`src/rtl/aes_pkg.sv`:
```
// Shared AES-128 key-schedule types, constants and byte-level helpers.
// The S-box is held as one packed table, byte 0x00 in the top eight bits.
package aes_pkg;

  localparam int KW = 128;
  localparam int NR = 10;
  localparam logic [7:0] RCON_INIT = 8'h01;

  typedef enum logic [1:0] {
    IDLE,
    EXPAND,
    READY
  } state_t;

  localparam logic [2047:0] SBOX_TBL = {
    128'h637c777bf26b6fc53001672bfed7ab76,
    128'hca82c97dfa5947f0add4a2af9ca472c0,
    128'hb7fd9326363ff7cc34a5e5f171d83115,
    128'h04c723c31896059a071280e2eb27b275,
    128'h09832c1a1b6e5aa0523bd6b329e32f84,
    128'h53d100ed20fcb15b6acbbe394a4c58cf,
    128'hd0efaafb434d338545f9027f503c9fa8,
    128'h51a3408f929d38f5bcb6da2110fff3d2,
    128'hcd0c13ec5f974417c4a77e3d645d1973,
    128'h60814fdc222a908846eeb814de5e0bdb,
    128'he0323a0a4906245cc2d3ac629195e479,
    128'he7c8376d8dd54ea96c56f4ea657aae08,
    128'hba78252e1ca6b4c6e8dd741f4bbd8b8a,
    128'h703eb5664803f60e613557b986c11d9e,
    128'he1f8981169d98e949b1e87e9ce5528df,
    128'h8ca1890dbfe6426841992d0fb054bb16
  };

  function automatic logic [7:0] sbox(input logic [7:0] b);
    return SBOX_TBL[{~b, 3'b111} -: 8];
  endfunction

  function automatic logic [7:0] xtime(input logic [7:0] b);
    return {b[6:0], 1'b0} ^ (b[7] ? 8'h1b : 8'h00);
  endfunction

endpackage

```
`src/rtl/aes_key_sched_ctrl_if.sv`:
```
// Key-load, status and round-key read signals between the controller and the cipher core.
// The core drives requests (master); the key-schedule controller answers (slave).
interface aes_key_sched_ctrl_if;
  import aes_pkg::*;

  logic [KW-1:0] key_in;
  logic          key_valid;
  logic          key_ready;
  logic          key_clear;
  logic          busy;
  logic          keys_ready;
  logic          rk_rd_en;
  logic [3:0]    rk_rd_idx;
  logic [KW-1:0] rk_rd_data;
  logic          rk_rd_valid;
  logic          rk_rd_err;

  modport master (
    output key_in, key_valid, key_clear, rk_rd_en, rk_rd_idx,
    input  key_ready, busy, keys_ready, rk_rd_data, rk_rd_valid, rk_rd_err
  );

  modport slave (
    input  key_in, key_valid, key_clear, rk_rd_en, rk_rd_idx,
    output key_ready, busy, keys_ready, rk_rd_data, rk_rd_valid, rk_rd_err
  );

endinterface

```
`src/rtl/aes_key_step.sv`:
```
// One AES-128 key-expansion round, purely combinational.
// Words are taken MSB first; only the last word goes through RotWord/SubWord.
module aes_key_step
  import aes_pkg::*;
(
  input  logic [KW-1:0] prev_key,
  input  logic [7:0]    rcon,
  output logic [KW-1:0] next_key
);

  logic [31:0] w0, w1, w2, w3, rot, t, w4, w5, w6, w7;

  always_comb begin
    {w0, w1, w2, w3} = prev_key;
    rot = {w3[23:0], w3[31:24]};
    t   = {sbox(rot[31:24]), sbox(rot[23:16]), sbox(rot[15:8]), sbox(rot[7:0])}
          ^ {rcon, 24'h0};
    w4  = w0 ^ t;
    w5  = w1 ^ w4;
    w6  = w2 ^ w5;
    w7  = w3 ^ w6;
    next_key = {w4, w5, w6, w7};
  end

endmodule

```
`src/rtl/aes_key_sched_ctrl.sv`:
```
// Iterative AES-128 key schedule: one shared step over 10 cycles into an 11-entry key file.
// Load-to-ready 11 cycles; keys offered only in IDLE/READY; reads are registered, 1-cycle latency.
module aes_key_sched_ctrl
  import aes_pkg::*;
(
  input  logic                  clk,
  input  logic                  rst,
  aes_key_sched_ctrl_if.slave   bus
);

  state_t        state_q, state_d;
  logic [3:0]    round_q, round_d;
  logic [7:0]    rcon_q, rcon_d;
  logic [3:0]    written_cnt_q, written_cnt_d;
  logic [KW-1:0] rk_q [0:NR];
  logic [KW-1:0] rk_d [0:NR];
  logic [KW-1:0] rd_data_q, rd_data_d;
  logic          rd_valid_q, rd_valid_d;
  logic          rd_err_q, rd_err_d;

  logic [3:0]    prev_idx;
  logic [KW-1:0] step_prev, step_next;
  logic          rd_ok;

  assign prev_idx  = (round_q == 4'd0) ? 4'd0 : round_q - 4'd1;
  assign step_prev = rk_q[prev_idx];

  aes_key_step u_step (
    .prev_key (step_prev),
    .rcon     (rcon_q),
    .next_key (step_next)
  );

  // written_cnt never exceeds 11, so this also rejects indices above 10
  assign rd_ok = bus.rk_rd_en && (bus.rk_rd_idx < written_cnt_q);

  always_comb begin
    state_d       = state_q;
    round_d       = round_q;
    rcon_d        = rcon_q;
    written_cnt_d = written_cnt_q;
    rk_d          = rk_q;
    rd_valid_d    = rd_ok;
    rd_err_d      = bus.rk_rd_en && !rd_ok;
    rd_data_d     = rd_ok ? rk_q[bus.rk_rd_idx] : rd_data_q;

    case (state_q)
      IDLE, READY: begin
        if (bus.key_valid) begin
          rk_d[0]       = bus.key_in;
          round_d       = 4'd1;
          rcon_d        = RCON_INIT;
          written_cnt_d = 4'd1;
          state_d       = EXPAND;
        end
      end
      EXPAND: begin
        rk_d[round_q] = step_next;
        written_cnt_d = written_cnt_q + 4'd1;
        round_d       = round_q + 4'd1;
        rcon_d        = xtime(rcon_q);
        if (round_q == 4'(NR)) begin
          state_d = READY;
        end
      end
      default: state_d = IDLE;
    endcase

    if (bus.key_clear) begin
      state_d       = IDLE;
      round_d       = 4'd0;
      rcon_d        = RCON_INIT;
      written_cnt_d = 4'd0;
      rd_data_d     = '0;
      rd_valid_d    = 1'b0;
      rd_err_d      = 1'b0;
      for (int i = 0; i <= NR; i++) begin
        rk_d[i] = '0;
      end
    end
  end

  always_ff @(posedge clk) begin
    if (rst) begin
      state_q       <= IDLE;
      round_q       <= 4'd0;
      rcon_q        <= RCON_INIT;
      written_cnt_q <= 4'd0;
      rd_data_q     <= '0;
      rd_valid_q    <= 1'b0;
      rd_err_q      <= 1'b0;
      for (int i = 0; i <= NR; i++) begin
        rk_q[i] <= '0;
      end
    end else begin
      state_q       <= state_d;
      round_q       <= round_d;
      rcon_q        <= rcon_d;
      written_cnt_q <= written_cnt_d;
      rd_data_q     <= rd_data_d;
      rd_valid_q    <= rd_valid_d;
      rd_err_q      <= rd_err_d;
      for (int i = 0; i <= NR; i++) begin
        rk_q[i] <= rk_d[i];
      end
    end
  end

  assign bus.key_ready   = (state_q == IDLE) || (state_q == READY);
  assign bus.busy        = (state_q == EXPAND);
  assign bus.keys_ready  = (state_q == READY);
  assign bus.rk_rd_data  = rd_data_q;
  assign bus.rk_rd_valid = rd_valid_q;
  assign bus.rk_rd_err   = rd_err_q;

endmodule

```
`src/flat_wrapper.sv`:
```
// flat-port wrapper written by rule: the top's interface ports become plain ports
module aes_key_sched_ctrl_flat import aes_pkg::*;
  (clk, rst, bus_key_in, bus_key_valid, bus_key_clear, bus_rk_rd_en, bus_rk_rd_idx, bus_key_ready, bus_busy, bus_keys_ready, bus_rk_rd_data, bus_rk_rd_valid, bus_rk_rd_err);
  aes_key_sched_ctrl_if bus_i ();
  input  logic clk;
  input  logic rst;
  input wire logic [$bits(bus_i.key_in)-1:0] bus_key_in;
  input wire logic [$bits(bus_i.key_valid)-1:0] bus_key_valid;
  input wire logic [$bits(bus_i.key_clear)-1:0] bus_key_clear;
  input wire logic [$bits(bus_i.rk_rd_en)-1:0] bus_rk_rd_en;
  input wire logic [$bits(bus_i.rk_rd_idx)-1:0] bus_rk_rd_idx;
  output wire logic [$bits(bus_i.key_ready)-1:0] bus_key_ready;
  output wire logic [$bits(bus_i.busy)-1:0] bus_busy;
  output wire logic [$bits(bus_i.keys_ready)-1:0] bus_keys_ready;
  output wire logic [$bits(bus_i.rk_rd_data)-1:0] bus_rk_rd_data;
  output wire logic [$bits(bus_i.rk_rd_valid)-1:0] bus_rk_rd_valid;
  output wire logic [$bits(bus_i.rk_rd_err)-1:0] bus_rk_rd_err;
  assign bus_i.key_in = bus_key_in;
  assign bus_i.key_valid = bus_key_valid;
  assign bus_i.key_clear = bus_key_clear;
  assign bus_i.rk_rd_en = bus_rk_rd_en;
  assign bus_i.rk_rd_idx = bus_rk_rd_idx;
  assign bus_key_ready = bus_i.key_ready;
  assign bus_busy = bus_i.busy;
  assign bus_keys_ready = bus_i.keys_ready;
  assign bus_rk_rd_data = bus_i.rk_rd_data;
  assign bus_rk_rd_valid = bus_i.rk_rd_valid;
  assign bus_rk_rd_err = bus_i.rk_rd_err;
  aes_key_sched_ctrl u_core (.clk(clk), .rst(rst), .bus(bus_i));
endmodule
```
`config.mk`:
```
export PLATFORM = ihp-sg13g2
export DESIGN_NAME = aes_key_sched_ctrl_flat
export DESIGN_NICKNAME = d
export VERILOG_FILES = /design/src/rtl/aes_pkg.sv /design/src/rtl/aes_key_sched_ctrl_if.sv /design/src/rtl/aes_key_step.sv /design/src/rtl/aes_key_sched_ctrl.sv /design/src/flat_wrapper.sv
export SDC_FILE = /design/constraint.sdc
export NUM_CORES = 2
export LEC_CHECK = 0
export BUFFER_PORTS_ARGS = -buffer_cell sg13g2_buf_2
export CAP_MARGIN = 20
export CELL_PAD_IN_SITES_DETAIL_PLACEMENT = 0
export CELL_PAD_IN_SITES_GLOBAL_PLACEMENT = 1
export CORE_AREA = 20 20 630 937
export CTS_CLUSTER_SIZE = 8
export DETAILED_ROUTE_END_ITERATION = 6
export DIE_AREA = 0 0 650 957
export PLACE_DENSITY = 0.59
export SYNTH_ARGS = -nofsm -noshare
export SYNTH_HDL_FRONTEND = slang
export SYNTH_SLANG_ARGS = --single-unit
```
`constraint.sdc`:
```
create_clock -name clk -period 2.7 [get_ports clk]
set_input_delay 0.135 -clock clk [delete_from_list [all_inputs] [get_ports clk]]
set_output_delay 0.135 -clock clk [all_outputs]
set_load 0.02 [all_outputs]
```
==> out/metrics.cfg <==
[status]
status = finished with violations
violations = setup timing

[layout]
final_cells = 17400
final_nets = 17600
syn_to_final_growth_pct = 29.9
fillCellCount = 33800
drive_gt1_frac = 0.140
design_area_um2 = 252000

[sta]
worst_slack_ns = -1.21
max_freq_ghz = 0.256
finalMaxSlewViolations = 0
max-slew-margin-rel = 0.699
worst_pin_slew_ns = 0.754
setup_viol = 1408
rsz0062_at_grt = true
fin_crit_ns = 3.91
drv_fanout = 0
worst_clock_skew_ns = 0.0397
finalCritPeriodShare = 1.45
hold_viol_final = 0

[setup_path]
cp-start-kind = register
r2r_setup_slack_ns = -1.21
critPathKind = reg2reg
arrival_ns = 4.23
end_kind = register
worst-path-max-fanout = 8
required_ns = 3.03

[logic_synthesis]
synth.area.mux_share = 0.126
synth_area_um2 = 194000
netlist_instances = 12600
synth_ff_type = dfrbpq_1
synthTopCellsByArea = dfrbpq_1 (39%), mux4_1 (8.9%), o21ai_1 (6.8%), a21oi_1 (6.0%), nor2_1 (5.1%)
ys_seq_area_frac = 0.393
synthXorXnorAreaFrac = 0.0147
ys_ff_latch = 1556
synth_comb_area_leader = simple AND/OR/NAND/NOR gates
netlist_top_cells_count = dfrbpq_1 (1556), o21ai_1 (1465), nor2_1 (1372), a21oi_1 (1291), nand2_1 (1256)
yosysTopAreaCell = dfrbpq_1
avgSynthCellArea_um2 = 15.4
synth_cell_types = 39
synth_top_area_frac = 0.393
synth-simple-area-share = 0.192
synth_compound_area_frac = 0.185
yosysMostFrequentCell = dfrbpq_1
yosysWarnings = 1

[route]
first_pass_iters = 5
wl_per_cell_um = 44.2
wl_metal3_um = 304000
drtIter0Drc = 12100
metal2_length_um = 367000
top_layer_used = Metal5
ant_nets = 0
vias = 120000
drc = 0
totalWireLength_um = 770000
wl_metal4_um = 97900
viasPerCell = 6.86

[global_routing]
antenna_found_initial = 13
grt_max_degree = 9
grt_use_total = 0.153
grt_pass1_wl_um = 1050000
grt_pass1_vias = 113000
overflow = 0

[die]
num_tap_cells = 0
dieArea_um2 = 622000
io_pins = 270
die-height_um = 957
start_util = 0.350
rows = 241
core_area_um2 = 555000
die_w_um = 650

[clock_tree]
cts_tree = done
cts_root_buffer = buf_16
clk_latency_ns = 0.46
htreeDepth = 5
numCtsBuffers = 236
clock_path_buffers = 4
cts.sinks = 1556
clk_pin_slew_ns = 0.03

[place]
place_hpwl_um = 630000
dp_cells = 16900
gp_congestion = 0.609
place_ws_ns = -2.28
io_buffer_count = 269
postPlaceCellArea_um2 = 234000

[pwr]
irDropWorstVdd_v = 0.0182
powerDensity_nw_per_um2 = 259
p_leak_nw = 20400

[run]
drv_cap = 0

[worst_hold_path]
hp-class = in2reg

[critical path: stages (launching register included)]
cell and delay (ns):
dfrbpq_2 0.22, buf_8 0.10, nor2_2 0.06, o21ai_1 0.06
buf_2 0.10, buf_8 0.08, buf_1 0.07, buf_2 0.09
a221oi_1 0.37, buf_4 0.24, or3_1 0.12, nand2_2 0.06
buf_8 0.10, buf_1 0.08, nor2_2 0.13, nor3_2 0.09
nor4_1 0.16, a221oi_1 0.15, a21oi_2 0.16, xnor2_1 0.19
xnor2_1 0.53, buf_8 0.22, xnor2_1 0.10, buf_2 0.13
buf_8 0.10, a21oi_2 0.05
[sequential cells by signal, summed over array words and instances (netlist names)]
| register | cells |
|---|---|
| u_core.state_q | 2 |
| u_core.rcon_q | 8 |
| u_core.rk_q | 1408 |
| u_core.bus.rk_rd_valid | 1 |
| u_core.bus.rk_rd_data | 128 |
| u_core.round_q | 4 |
| u_core.written_cnt_q | 4 |
| u_core.bus.rk_rd_err | 1 |
[path summary, 6_finish.rpt]
check / start / to / depth (start not counted)
max reg2reg: u_core.round_q[2]$_SDFFE_PP0P_ / u_core.rk_q[1164]$_SDFFE_PP0P_ / 25
max: u_core.round_q[2]$_SDFFE_PP0P_ / u_core.rk_q[1164]$_SDFFE_PP0P_ / 25
min: bus_key_in[49] / u_core.rk_q[1329]$_SDFFE_PP0P_ / 4
min reg2reg: u_core.bus.rk_rd_data[20]$_SDFFE_PP0P_ / u_core.bus.rk_rd_data[20]$_SDFFE_PP0P_ / 2
[repair_timing]
item	in CTS	in global routing
setup endpoints to repair	1408	1408
setup buffers	116	102
hold buffers	132	3
pin swaps	128	168
resized for setup	313	238
hold endpoints to repair	126	3
[cell families (layout without fill, tap and decap cells)]
logic type / after synthesis / after routing
AO/OA/AOI/OAI: 3637 / 3637
XOR/XNOR: 196 / 196
buffers and inverters: 1812 / 5131
flip-flops: 1556 / 1556
multiplexers: 850 / 850
other: 1 / 1558
AND/OR/NAND/NOR: 4518 / 4518
[cell usage in the layout (no fill, tap or decap), types with 156 or more instances in the layout]
cell type  synthesis  routed
a21oi_1         1291    1235
a221oi_1         313     313
a22oi_1          419     419
and2_1           353     347
buf_1            955    2692
buf_16             0     291
buf_2            397    1018
buf_4            289     351
buf_8             84     556
dfrbpq_1        1556    1552
mux2_1           395     392
mux4_1           455     455
nand2_1         1256    1235
nand3_1          453     453
nor2_1          1372    1336
nor2b_1          161     156
nor3_1           399     370
o21ai_1         1465    1465
tiehi              1    1556
xnor2_1          165     165
[report_power, final]
| group | switching, W | internal (W) |
|---|---|---|
| sequential | 0.0000679 | 0.0314 |
| clock | 0.00780 | 0.0132 |
| combinational | 0.00706 | 0.00580 |
| total | 0.0149 | 0.0504 |
[routing by layer]
| metal | GRT usage | vias to the layer above |
|---|---|---|
| Metal1 | - | 54600 |
| Metal2 | 0.372 | 57200 |
| Metal3 | 0.216 | 7670 |
| Metal4 | 0.0408 | 230 |
| Metal5 | 0.000591 | - |
[cell type report]
cell class	count	area [um^2]	share of cell area
multi-input cells	9201	102000	0.403
clock inverters	1	10.9	0.0000432
flip-flops and latches	1556	76200	0.302
repair buffers	4798	51300	0.203
diodes	2	10.9	0.0000432
inverters	87	488	0.00194
tie cells	1556	11300	0.0448
clock buffers	245	11100	0.0441
[per-stage QoR]
| stage | util | total power (W) | hold slack, ns | setup TNS (ns) |
|---|---|---|---|---|
| global route | 0.454 | 0.0668 | 0.0112 | -1505.23 |
| floorplan | - | 0.0369 | 0.223 | -0.00620 |
| global placement | 0.421 | 0.0434 | 0.286 | -1607.87 |
| CTS | 0.450 | 0.0647 | 0.0121 | -1214.92 |
| detailed placement | 0.421 | 0.0434 | 0.293 | -1610.99 |
| finish | 0.454 | 0.0653 | 0.193 | -1204.81 |
No activity file was read; power rests on OpenSTA's default activity.
